===== config.mk =====
export PLATFORM = asap7
export DESIGN_NAME = bcd_key_entry
export DESIGN_NICKNAME = d
export VERILOG_FILES = /design/src/rtl/bcd_key_entry.sv
export SDC_FILE = /design/constraint.sdc
export NUM_CORES = 1
export LEC_CHECK = 0
export BUFFER_PORTS_ARGS = -buffer_cell BUFx2_ASAP7_75t_R
export CORE_UTILIZATION = 55
export CORNER = TC
export CTS_CLUSTER_DIAMETER = 30
export CTS_CLUSTER_SIZE = 25
export DETAILED_ROUTE_END_ITERATION = 10
export HOLD_SLACK_MARGIN = 2.0
export PLACE_DENSITY = 0.77
export SYNTH_ARGS = -nofsm -noshare
export SYNTH_HDL_FRONTEND = slang
export SYNTH_SLANG_ARGS = --single-unit

===== constraint.sdc =====
# times in ps, capacitances in fF
create_clock -name clk -period 515 [get_ports clk]
set_input_delay 0 -clock clk [delete_from_list [all_inputs] [get_ports clk]]
set_output_delay 0 -clock clk [all_outputs]
set_load 1 [all_outputs]

===== src/rtl/bcd_key_entry.sv =====
// Two-digit BCD keypad entry with sequential reverse double-dabble conversion
// to a 7-bit binary value, presented downstream over a valid/ready handshake.
module bcd_key_entry (
    input  logic       clk,
    input  logic       rst,
    input  logic [3:0] sw_dig,
    input  logic       key_dig,
    input  logic       key_ent,
    input  logic       key_clr,
    output logic [6:0] bin_out,
    output logic       bin_valid,
    input  logic       bin_ready,
    output logic [3:0] dig_tens,
    output logic [3:0] dig_ones,
    output logic       busy,
    output logic       err
);

    localparam logic [1:0] IDLE = 2'd0;
    localparam logic [1:0] CONV = 2'd1;
    localparam logic [1:0] HOLD = 2'd2;

    logic [1:0]  state;
    logic [2:0]  key_q;
    logic [2:0]  press_q;
    logic [15:0] work;
    logic [15:0] shifted;
    logic [15:0] work_next;
    logic [3:0]  cnt;
    logic        clr_p;
    logic        ent_p;
    logic        dig_p;

    // Falling edges of the active-low keys are captured as one-cycle pulses;
    // the FSM acts on these registered pulses one edge later.
    always_ff @(posedge clk or negedge rst) begin
        if (!rst) begin
            key_q   <= 3'b111;
            press_q <= 3'b000;
        end else begin
            key_q   <= {key_clr, key_ent, key_dig};
            press_q <= ~{key_clr, key_ent, key_dig} & key_q;
        end
    end

    assign clr_p = press_q[2];
    assign ent_p = press_q[1] & ~press_q[2];
    assign dig_p = press_q[0] & ~press_q[1] & ~press_q[2];

    // One reverse double-dabble step: shift right, then pull each BCD nibble
    // of the upper byte back by 3 where it reached 8 or more.
    always_comb begin
        shifted   = work >> 1;
        work_next = shifted;
        if (shifted[15:12] >= 4'd8) begin
            work_next[15:12] = shifted[15:12] - 4'd3;
        end
        if (shifted[11:8] >= 4'd8) begin
            work_next[11:8] = shifted[11:8] - 4'd3;
        end
    end

    always_ff @(posedge clk or negedge rst) begin
        if (!rst) begin
            state     <= IDLE;
            dig_tens  <= 4'd0;
            dig_ones  <= 4'd0;
            bin_out   <= 7'd0;
            bin_valid <= 1'b0;
            err       <= 1'b0;
            work      <= 16'd0;
            cnt       <= 4'd0;
        end else begin
            case (state)
                IDLE: begin
                    if (clr_p) begin
                        dig_tens <= 4'd0;
                        dig_ones <= 4'd0;
                        err      <= 1'b0;
                    end else if (ent_p) begin
                        work  <= {dig_tens, dig_ones, 8'h00};
                        cnt   <= 4'd0;
                        state <= CONV;
                    end else if (dig_p) begin
                        if (sw_dig <= 4'd9) begin
                            dig_tens <= dig_ones;
                            dig_ones <= sw_dig;
                            err      <= 1'b0;
                        end else begin
                            err <= 1'b1;
                        end
                    end
                end
                CONV: begin
                    if (clr_p) begin
                        dig_tens <= 4'd0;
                        dig_ones <= 4'd0;
                        err      <= 1'b0;
                        state    <= IDLE;
                    end else begin
                        work <= work_next;
                        cnt  <= cnt + 4'd1;
                        if (cnt == 4'd7) begin
                            bin_out   <= work_next[6:0];
                            bin_valid <= 1'b1;
                            state     <= HOLD;
                        end
                    end
                end
                HOLD: begin
                    if (clr_p) begin
                        dig_tens  <= 4'd0;
                        dig_ones  <= 4'd0;
                        err       <= 1'b0;
                        bin_valid <= 1'b0;
                        state     <= IDLE;
                    end else if (bin_ready) begin
                        bin_valid <= 1'b0;
                        state     <= IDLE;
                    end
                end
                default: begin
                    state     <= IDLE;
                    bin_valid <= 1'b0;
                end
            endcase
        end
    end

    assign busy = (state == CONV) || (state == HOLD);

endmodule


Yosys cells after proc, flatten, opt, wreduce, memory -nomap -nowiden
Index checks and enable logic that the tools add are counted.
W data, S select, Z words.
{ "classes": {"n_mul": 0, "muxes": 39, "n_bitwise": 8, "n_reduce_logical": 11, "n_div": 0, "order_cmp": 3, "shift": 0, "addsub": 3, "n_eq_ne": 13} }
{ "ops": {"columns": ["op", "n"], "rows": [
  ["$mux W4", 14],
  ["$mux W16", 3],
  ["$pmux W16 S2", 1],
  ["$pmux W4 S2", 3],
  ["$reduce_and A4 Y1", 4],
  ["$ne A3 B3 Y1 const B", 5],
  ["$mux W2", 6],
  ["$mux W1", 9],
  ["$ne A2 B2 Y1 const B", 4],
  ["$pmux W2 S3", 1],
  ["$reduce_and A5 Y1", 1],
  ["$add A4 B1 Y4 const B", 1],
  ["$eq A4 B3 Y1 const B", 1],
  ["$ge A3 B4 Y1 const B", 1],
  ["$ge A4 B4 Y1 const B", 1],
  ["$le A4 B4 Y1 const B", 1],
  ["$reduce_bool A2 Y1", 2],
  ["$sub A3 B2 Y4 const B", 1],
  ["$sub A4 B2 Y4 const B", 1],
  ["$and A1 B1 Y1", 3],
  ["$and A3 B3 Y3", 1],
  ["$not A1 Y1", 3],
  ["$not A3 Y3", 1],
  ["$pmux W1 S3", 1],
  ["8 further kinds", 8]
]} }
{ "totals": {"input_bits": 10, "latch_bits": 0, "mem_bits_ro": 0, "memories": 0, "ramBits": 0, "out_inout_bits": 18, "ff_bits": 45, "word_cells": 87} }

Longest topological paths before layout
Gate-level depths: netlist of run 1.
{ "logic_depth": {"ltp_word": 7, "mapped_depth": 6, "depth_no_buf": 4} }

Worst setup path after synthesis of run 1
Ideal clock, no wire load.
{ "synth_timing": {"path_type": "register to register", "startpoint": "reg cnt[0]", "endpoint": "reg bin_out[1]", "path_stages_with_launch": 6, "setup_time_ps": 18.8, "setup_slack_ps": 283.4, "arrival_ps": 212.8, "required_ps": 496.2, "path_buffers": 1, "synth_period_minus_slack_ps": 231.6, "path_cell_list": "DFFASRHQNx1 -> NOR3x1 -> AND5x2 -> BUFx3 -> NAND2x1 -> OA21x2"} }
{ "synth_between": {"elab_chain_len": 2} }
{ "synth_lines": {"columns": ["element", "line", "source"], "rows": [
  ["start: declaration", "29", "logic [3:0] cnt;"],
  ["start signal: assignment", "102", "cnt <= cnt + 4'd1;"],
  ["$eq A4 B3 Y1", "103", "if (cnt == 4'd7) begin"],
  ["$reduce_and A3 Y1 (no line)", null, null],
  ["end signal: assignment", "104", "bin_out <= work_next[6:0];"],
  ["end: declaration", "10", "output logic [6:0] bin_out,"]
]} }
No other way between the ends.
A chain may end at the register's enable or synchronous reset.

Worst setup path after layout of run 1
{ "layout_timing": {"startpoint": "reg state[0]", "endpoint": "reg work[11]"} }
{ "layout_between": {"elab_chain_len": 3, "elab_cells_between_ends": 8, "cone_classes": "4 x eq/ne; 1 x mux; 3 x reduce/logical"} }
{ "layout_lines": {"columns": ["element", "line", "source"], "rows": [
  ["start: declaration", "23", "logic [1:0] state;"],
  ["start signal: assignment", "65", "state <= IDLE;"],
  ["start signal: assignment", "83", "state <= CONV;"],
  ["start signal: assignment", "99", "state <= IDLE;"],
  ["$eq A2 B1 Y1 / $logic_not A2 Y1 (equally long branches)", "74", "case (state)"],
  ["$ne A2 B2 Y1 (no line) / $reduce_bool A2 Y1 (equally long branches)", null, null],
  ["$reduce_and A4 Y1 (no line)", null, null],
  ["end signal: assignment", "81", "work <= {dig_tens, dig_ones, 8'h00};"],
  ["end signal: assignment", "101", "work <= work_next;"],
  ["end: declaration", "26", "logic [15:0] work;"]
]} }
Several ways; a longest one is shown, not always the timed one.

==> results of run 1 <==
cells in the final DEF, fill, tap and decap left out, drive strengths merged:
cell / count
AND2: 2
AND3: 4
AND4: 10
AND5: 1
AO21: 19
AO221: 1
AO32: 2
AOI21: 2
AOI22: 1
BUF: 64
DFFASRHQN: 44
INV: 33
NAND2: 15
NOR2: 8
NOR3: 1
OA21: 12
OA211: 6
OAI21: 1
OAI22: 8
OR2: 2
OR3: 8
OR4: 1
TIEHI: 44
XNOR2: 2
XOR2: 2
power breakdown:
part           internal, uW  switching (uW)  total (uW)  leakage (uW)
registers               114            27.2         142       0.00699
clock network          20.2            30.1        50.3      0.000716
logic                  55.8            48.0         104        0.0163
total                   190             105         296        0.0240
worst max path at each step:
stage / from / endpoint / slack, ps
floorplan: cnt[0]$_DFFE_PN0P_ / bin_out[1]$_DFFE_PN0P_ / 283
global placement: state[0]$_DFFE_PN0P_ / work[11]$_DFFE_PN0P_ / 228
detailed placement: state[0]$_DFFE_PN0P_ / work[11]$_DFFE_PN0P_ / 225
CTS: state[0]$_DFFE_PN0P_ / work[11]$_DFFE_PN0P_ / 220
global route: state[0]$_DFFE_PN0P_ / work[11]$_DFFE_PN0P_ / 206
finish: state[0]$_DFFE_PN0P_ / work[11]$_DFFE_PN0P_ / 220
Yosys cell counts:
library cell  count  area [um^2]
OR2x2             2        0.175
INVx1            32         1.40
OAI22x1           8         1.17
NOR3x1            1        0.160
AO21x1           12         1.05
AOI21x1           2        0.233
AND3x1            4        0.350
AO221x1           1        0.146
NOR2x1            8        0.700
AND2x2            2        0.175
BUFx2             1       0.0729
AO21x2            7        0.714
BUFx6f            2        0.292
AO32x2            1        0.131
OAI21x1           1        0.117
XNOR2x2           2        0.321
INVx2             1       0.0583
BUFx4f            2        0.233
TIEHIx1           1       0.0437
NAND2x1          13         1.14
BUFx3             6        0.525
OR3x1             8        0.700
AOI22x1           1        0.146
AND5x2            1        0.292
OR4x1             1        0.102
DFFASRHQNx1      44         16.7
NAND2x2           2        0.292
OA211x2           6        0.700
XOR2x2            2        0.321
OA21x2           12         1.22
AND4x1           10         1.02
AO32x1            1        0.117
worst max-delay path, stage by stage (launching register included):
cell and delay, ps:
DFFASRHQNx1 110, AOI21x1 76, OA211x2 72, AOI21x1 14
state kept, by name (all words and copies together), names as in the netlist:
register / cells
work: 15
dig_ones: 4
bin_out: 7
key_q: 3
bin_valid: 1
cnt: 4
press_q: 3
state: 2
dig_tens: 4
err: 1
kinds of logic (layout without fill, tap and decap cells):
kind of cell	Yosys count	in the layout	synth area share (%)
xor gates and xnor gates	4	4	2.08
AOI/OAI and AO/OA	52	52	18.7
and+or+nand+nor	52	52	16.6
DFF	44	44	54.2
other	1	44	0.142
buffers and inverters	44	97	8.38
stage by stage:
step           hold slack, ps  utilization (%)
2_1_floorplan           -26.7                -
3_3_place_gp             6.88             64.6
3_5_place_dp             7.19             64.6
4_1_cts                  5.79             69.8
5_1_grt                  3.86             69.8
6_report                 7.60             69.8
area by class of cell:
class / instances / area share [%]
clock buffer: 8 / 1.81
inverter: 33 / 3.85
multi-input combinational: 108 / 30.3
sequential: 44 / 44.0
tap: 54 / 4.16
tie: 44 / 5.08
timing repair buffer: 56 / 10.8
metal layers:
layer  vias to the layer above  routed length (um)  track usage (%)
M1                         802                   -                -
M2                        1161                 179             15.5
M3                         107                 261             15.3
M4                          13                  45             3.03
M5                           0                   9             2.02
M6                           0                   0                0
M7                           -                   0                0
==> results.toml, run 1 <==
[sta]
worst_slack_ps = 220
fin_setup_tns_ps = 0
min_period_ps = 295
fmax_ghz = 3.39
finalHoldViolCount = 0
slew_viol_final = 0
rsz0062_at_grt = "false"
setup_viol = 0
tightest_slew_ps = 173
slew_headroom_pct = 45.9
min_period_over_period_pct = 57.2
finalClockSkew_ps = 5.33

[clocking]
cts_tree = "built"
cts_sinks = 44
cts_setup_buffers = 0
cts.clk_slew.worst_paths_ps = 37
numCtsBuffers = 5
clock-root-buffer = "BUFx2"
hold_buffers = 29
max-clock-path-buffers = 2
h-tree-depth = 2
clock_latency_ps = 54
cts_resized = 0

[yosys]
synth_area_um2 = 30.8
yosys_warnings = 1
netlist-cell-type-count = 32
yosysSeqAreaShare_pct = 54.2
avgSynthCellArea_um2 = 0.156
netlist_instances = 197
synth-seq-cells = 44

[grt]
grt_max_degree = 42
track_usage_pct = 7.33
grt_pass1_vias = 1917
grt_overflow = 0
grt_pass1_wl_um = 837

[placement]
place_congestion = 0.515
post-place-ws_ps = 225
place_inst = 310
portBuffers = 27
place_area_um2 = 35.1
dpl.hpwl_um = 336

[worst_setup_path]
arrival_ps = 329
r2r_end = "work[11]$_DFFE_PN0P_"
cp-end-kind = "flop"
worstRegToRegCells = 3
r2r_start = "state[0]$_DFFE_PN0P_"
start_kind = "flop"
rrSetupSlack_ps = 220
cp_max_fo = 17
worstSetupPathType = "reg -> reg"
crit_required_ps = 549

[job]
drv_cap = 0

[layout]
fillCellCount = 289
areaGrowthSynthToFinish_pct = 23.1
regArea_um2 = 16.7
finalNonFillerCells = 347
multi_input_area_um2 = 11.5
finish.instance_area_um2 = 37.9
fin_nets = 302
layout-drive-gt1-share_pct = 34.8
num_antenna_cells = 0

[floorplan]
io_pins = 28
rows = 27
die_width_um = 9.48
die_area_um2 = 89.9
start_util_pct = 56.7
core_area_um2 = 54.3
die_h_um = 9.48

[routing]
drtPass1Iterations = 2
wirelength_um = 496
wl_per_cell_um = 1.43
num_vias = 2083
antenna_left = 0
drcViolationCount = 0
drt_iter0_markers = 43
vias_per_cell = 6.00

[power]
powerDensity_nw_per_um2 = 7800
p_leak_uw = 0.0240
power_uw = 296
vdd_drop_max_mv = 1.69

[status]
outcome = "finished clean"

[worst_hold_path]
hold_end = "dig_ones[0]$_DFFE_PN0P_"
min-delay-start = "sw_dig[0]"
hp-class = "in -> reg"
hold_depth = 5
No activity file was read; power rests on OpenSTA's default activity.
==> inputs of run 2 (changes only) <==
Settings changed: CORE_UTILIZATION 55 to 52.
Clock period 515 ps to 260 ps, I/O delays scaled along.
==> results.toml, run 2 (synthesis results as in run 1) <==
[grt]
grt_overflow = 0
track_usage_pct = 6.98
grt_pass1_wl_um = 862
grt_max_degree = 30
grt_pass1_vias = 1954

[floorplan]
die_h_um = 9.70
die_width_um = 9.70
core_area_um2 = 58.0
start_util_pct = 53.1
die_area_um2 = 94.0
io_pins = 28
rows = 28

[status]
outcome = "finished clean"

[power]
powerDensity_nw_per_um2 = 15600
vdd_drop_max_mv = 4.00
p_leak_uw = 0.0257

[sta]
min_period_over_period_pct = 97.6
tightest_slew_ps = 130
setup_viol = 0
fmax_ghz = 3.94
fin_setup_tns_ps = 0
rsz0062_at_grt = "false"
min_period_ps = 254
fin_hold_ws_ps = 2.38
slew_headroom_pct = 59.4
finalHoldViolCount = 0
slew_viol_final = 0
finalClockSkew_ps = 6.27
worst_slack_ps = 6.16

[worst_setup_path]
crit_start = "state[0]$_DFFE_PN0P_"
path_buf_inv = 0
rrSetupSlack_ps = 6
arrival_ps = 294
crit_required_ps = 300
r2r_start = "state[0]$_DFFE_PN0P_"
start_kind = "flop"
worstSetupPathType = "reg -> reg"
path_delay_family = "flip-flops"
cpMaxStageDelayCell = "DFFASRHQNx1"
max_stage_delay_ps = 86
cp_max_fo = 11
cp-end-kind = "flop"
cp_cell_sequence = "AND2x2 > AO32x2 > NAND2x2 > AO21x2"

[routing]
drcViolationCount = 0
vias_per_cell = 5.78
drtPass1Iterations = 4
wl_per_cell_um = 1.39
wirelength_um = 503
drt_iter0_markers = 31
antenna_left = 0
num_vias = 2093

[clocking]
numCtsBuffers = 5
clock_latency_ps = 56
cts_tree = "built"
cts.clk_slew.worst_paths_ps = 42
max-clock-path-buffers = 2
cts_setup_buffers = 0
h-tree-depth = 2
clock-root-buffer = "BUFx2"
cts_sinks = 44

[placement]
portBuffers = 27
place_inst = 326
dpl.hpwl_um = 370
post-place-ws_ps = 16.6
place_congestion = 0.536

[layout]
final_cell_mix = "61 x BUFx2, 44 x DFFASRHQNx1, 44 x TIEHIx1"
fin_nets = 315
layout-drive-gt1-share_pct = 37.6
areaGrowthSynthToFinish_pct = 27.2
largest_reg_flops = 15
num_antenna_cells = 0
largestRegisters = "work: 15 flops, bin_out: 7 flops"
final_common_cell = "BUFx2"
regMostFlops = "work"
finalNonFillerCells = 362

[worst_hold_path]
hp-class = "in -> async"

[job]
drv_cap = 0
run 2: cell types whose count changed in the layout (fill, tap and decap cells not counted), sizes merged:
cell	previous run	this run
INV	33	34
BUF	64	76
run 2: final timing paths:
check,endpoint,depth (start not counted)
worst min-delay path,cnt[3]$_DFFE_PN0P_,5
min in group clk,dig_ones[2]$_DFFE_PN0P_,5
max in group asynchronous,key_q[2]$_DFF_PN1_,5
worst max-delay path,dig_tens[1]$_DFFE_PN0P_,4
worst max register to register,dig_tens[1]$_DFFE_PN0P_,4
worst min register to register,press_q[2]$_DFF_PN0_,1
run 2: repair_timing:
| action | in CTS | in global routing |
|---|---|---|
| hold buffers | 27 | 1 |
| endpoints found under the hold margin | 41 | 1 |
| gates resized for setup | 0 | 0 |
run 2: power breakdown:
| part | leakage [uW] | total [uW] | internal (uW) | switching (uW) |
|---|---|---|---|---|
| Clock | 0.000750 | 103 | 38.1 | 64.7 |
| Combinational | 0.0180 | 237 | 127 | 110 |
| Sequential | 0.00699 | 269 | 226 | 43.2 |
| Total | 0.0257 | 609 | 391 | 218 |
run 2: cell type report:
class,count,area [um^2]
clock inverter,1,0.0875
timing repair buffer,69,5.29
fill,303,18.8
sequential,44,16.7
tap,56,1.63
inverter,33,1.46
tie,44,1.92
multi-input combinational,108,11.5
clock buffer,7,0.612
run 2: metrics by stage:
stage          util (%)  area, um^2  total power (uW)
2_1_floorplan         -        32.7               451
3_3_place_gp       62.9        36.4               501
3_5_place_dp       62.9        36.4               504
4_1_cts            67.5        39.1               611
5_1_grt            67.6        39.2               633
6_report           67.6        39.2               609
run 2: routing by layer:
metal	share of wire (%)	track usage [%]	routed length, um
M4	8.3	2.70	42
M3	52	14.5	263
M5	2.2	1.98	11
M2	37	14.9	186
M6	0	0	0
M7	0	0	0
run 2: worst reg2reg max path: cells and delay by family, from the launching register on:
family	cells	stage delay, ps
AOI/OAI and AO/OA	2	83
DFF	1	86
and+or+nand+nor	2	69
==> inputs of run 3 (changes only) <==
Settings changed: MAX_ROUTING_LAYER from default to M5.
==> results.toml, run 3 (synthesis results as in run 1) <==
[routing]
wl_per_cell_um = 1.41
drt_iter0_markers = 52
drcViolationCount = 0
drtPass1Iterations = 2
num_vias = 2135
antenna_left = 0
vias_per_cell = 5.88
wirelength_um = 511

[floorplan]
die_width_um = 9.70
start_util_pct = 53.1
die_h_um = 9.70
io_pins = 28
core_area_um2 = 58.0
rows = 28
die_area_um2 = 94.0

[layout]
final_cell_mix = "61 x BUFx2, 44 x DFFASRHQNx1, 44 x TIEHIx1"
finish.instance_area_um2 = 39.4
num_antenna_cells = 0
largestRegisters = "work: 15 flops, bin_out: 7 flops"
layout-drive-gt1-share_pct = 37.8
fillCellCount = 296
regMostFlops = "work"
largest_reg_flops = 15
areaGrowthSynthToFinish_pct = 27.8
final_common_cell = "BUFx2"
fin_nets = 316
regArea_um2 = 16.7
multi_input_area_um2 = 11.5

[clocking]
cts_setup_buffers = 0
clock-root-buffer = "BUFx2"
h-tree-depth = 2
hold_buffers = 27
cts_resized = 0
cts_tree = "built"
max-clock-path-buffers = 2
numCtsBuffers = 5
clock_latency_ps = 55
cts.clk_slew.worst_paths_ps = 41
cts_sinks = 44

[worst_setup_path]
rrSetupSlack_ps = 11
cp-end-kind = "flop"
r2r_end = "dig_ones[1]$_DFFE_PN0P_"
max_stage_delay_ps = 84
path_buf_inv = 0
r2r_start = "state[1]$_DFFE_PN0P_"
cp_cell_sequence = "OR2x2 > AO32x2 > NAND2x2 > AO21x2"
path_delay_family = "flip-flops"
worstSetupPathType = "reg -> reg"
cpMaxStageDelayCell = "DFFASRHQNx1"
crit_required_ps = 300
cp_max_fo = 11
start_kind = "flop"
worstRegToRegCells = 4
arrival_ps = 290

[sta]
rsz0062_at_grt = "false"
min_period_over_period_pct = 96.0
finalClockSkew_ps = 5.64
fin_setup_tns_ps = 0
slew_viol_final = 0
setup_viol = 0
tightest_slew_ps = 132
min_period_ps = 249
finalHoldViolCount = 0
slew_headroom_pct = 58.7
fmax_ghz = 4.01

[power]
p_clk_share_pct = 19.2
power_uw = 625
intPower_uw = 407
combPwrFrac_pct = 37.8
vdd_drop_max_mv = 5.04
powerDensity_nw_per_um2 = 15900
p_sw_share_pct = 34.9
seqPwrFrac_pct = 43.0
p_leak_uw = 0.0260
switching_power_uw = 218

[grt]
grt_overflow = 0
grt_use_m3_pct = 14.0
track_usage_pct = 8.94
use_m2_pct = 15.3
grt_pass1_vias = 1923
top_usage_layer = "M2"
grt_pass1_wl_um = 850
grt_max_degree = 30
gr-usage-m4_pct = 1.94

[worst_hold_path]
hold_depth = 5
min-delay-start = "sw_dig[2]"
hp-class = "in -> reg"
hold_end = "dig_ones[2]$_DFFE_PN0P_"

[placement]
place_congestion = 0.574
place_area_um2 = 36.4
portBuffers = 27
dpl.hpwl_um = 367

[job]
drv_cap = 0

[status]
outcome = "finished clean"
[run 3: layout make-up]
| class | count | share of cell area (%) |
|---|---|---|
| Sequential cell | 44 | 42.4 |
| Multi-Input combinational cell | 108 | 29.2 |
| Timing Repair Buffer | 70 | 13.5 |
| Tie cell | 44 | 4.89 |
| Tap cell | 56 | 4.15 |
| Inverter | 33 | 3.70 |
| Clock buffer | 7 | 1.96 |
| Clock inverter | 1 | 0.259 |
[run 3: power by group through the flow]
stage	sequential (uW)	combinational, uW	clock (uW)
floorplan	273	178	0
global placement	275	226	0
detailed placement	275	228	0
CTS	269	236	121
global route	273	248	127
finish	269	236	120
[run 3: layer usage]
layer | routed length [um] | vias up | share of wire, %
M1 | - | 830 | -
M2 | 190 | 1170 | 37
M3 | 268 | 115 | 52
M4 | 39 | 20 | 7.6
M5 | 12 | 0 | 2.3
M6 | 0 | 0 | 0
M7 | 0 | - | 0
[run 3: worst max-delay path by stage]
stage                     slack [ps]                  from                       to  cells past startpoint
after floorplan                   28    cnt[0]$_DFFE_PN0P_   bin_out[1]$_DFFE_PN0P_                      5
after global placement            23  state[1]$_DFFE_PN0P_  dig_tens[3]$_DFFE_PN0P_                      4
after detailed placement          19  state[1]$_DFFE_PN0P_  dig_ones[1]$_DFFE_PN0P_                      4
after CTS                         10  state[1]$_DFFE_PN0P_  dig_ones[1]$_DFFE_PN0P_                      4
after global routing               3  state[1]$_DFFE_PN0P_  dig_ones[1]$_DFFE_PN0P_                      4
final                             11  state[1]$_DFFE_PN0P_  dig_ones[1]$_DFFE_PN0P_                      4
[run 3: per-stage QoR]
stage                     instances  hold slack (ps)  setup slack, ps  util [%]
after global routing            363             3.61             3.25      67.9
final                           363             5.99             10.5      67.9
after global placement          326             6.94             22.6      62.8
after detailed placement        326             7.20             18.6      62.8
after floorplan                 240            -26.7             28.4         -
after CTS                       361             2.67             9.70      67.7
[run 3: worst reg2reg max path, stage by stage (launching register included)]
cell and delay (ps):
DFFASRHQNx1 84, OR2x2 33, AO32x2 54, NAND2x2 36, AO21x2 29
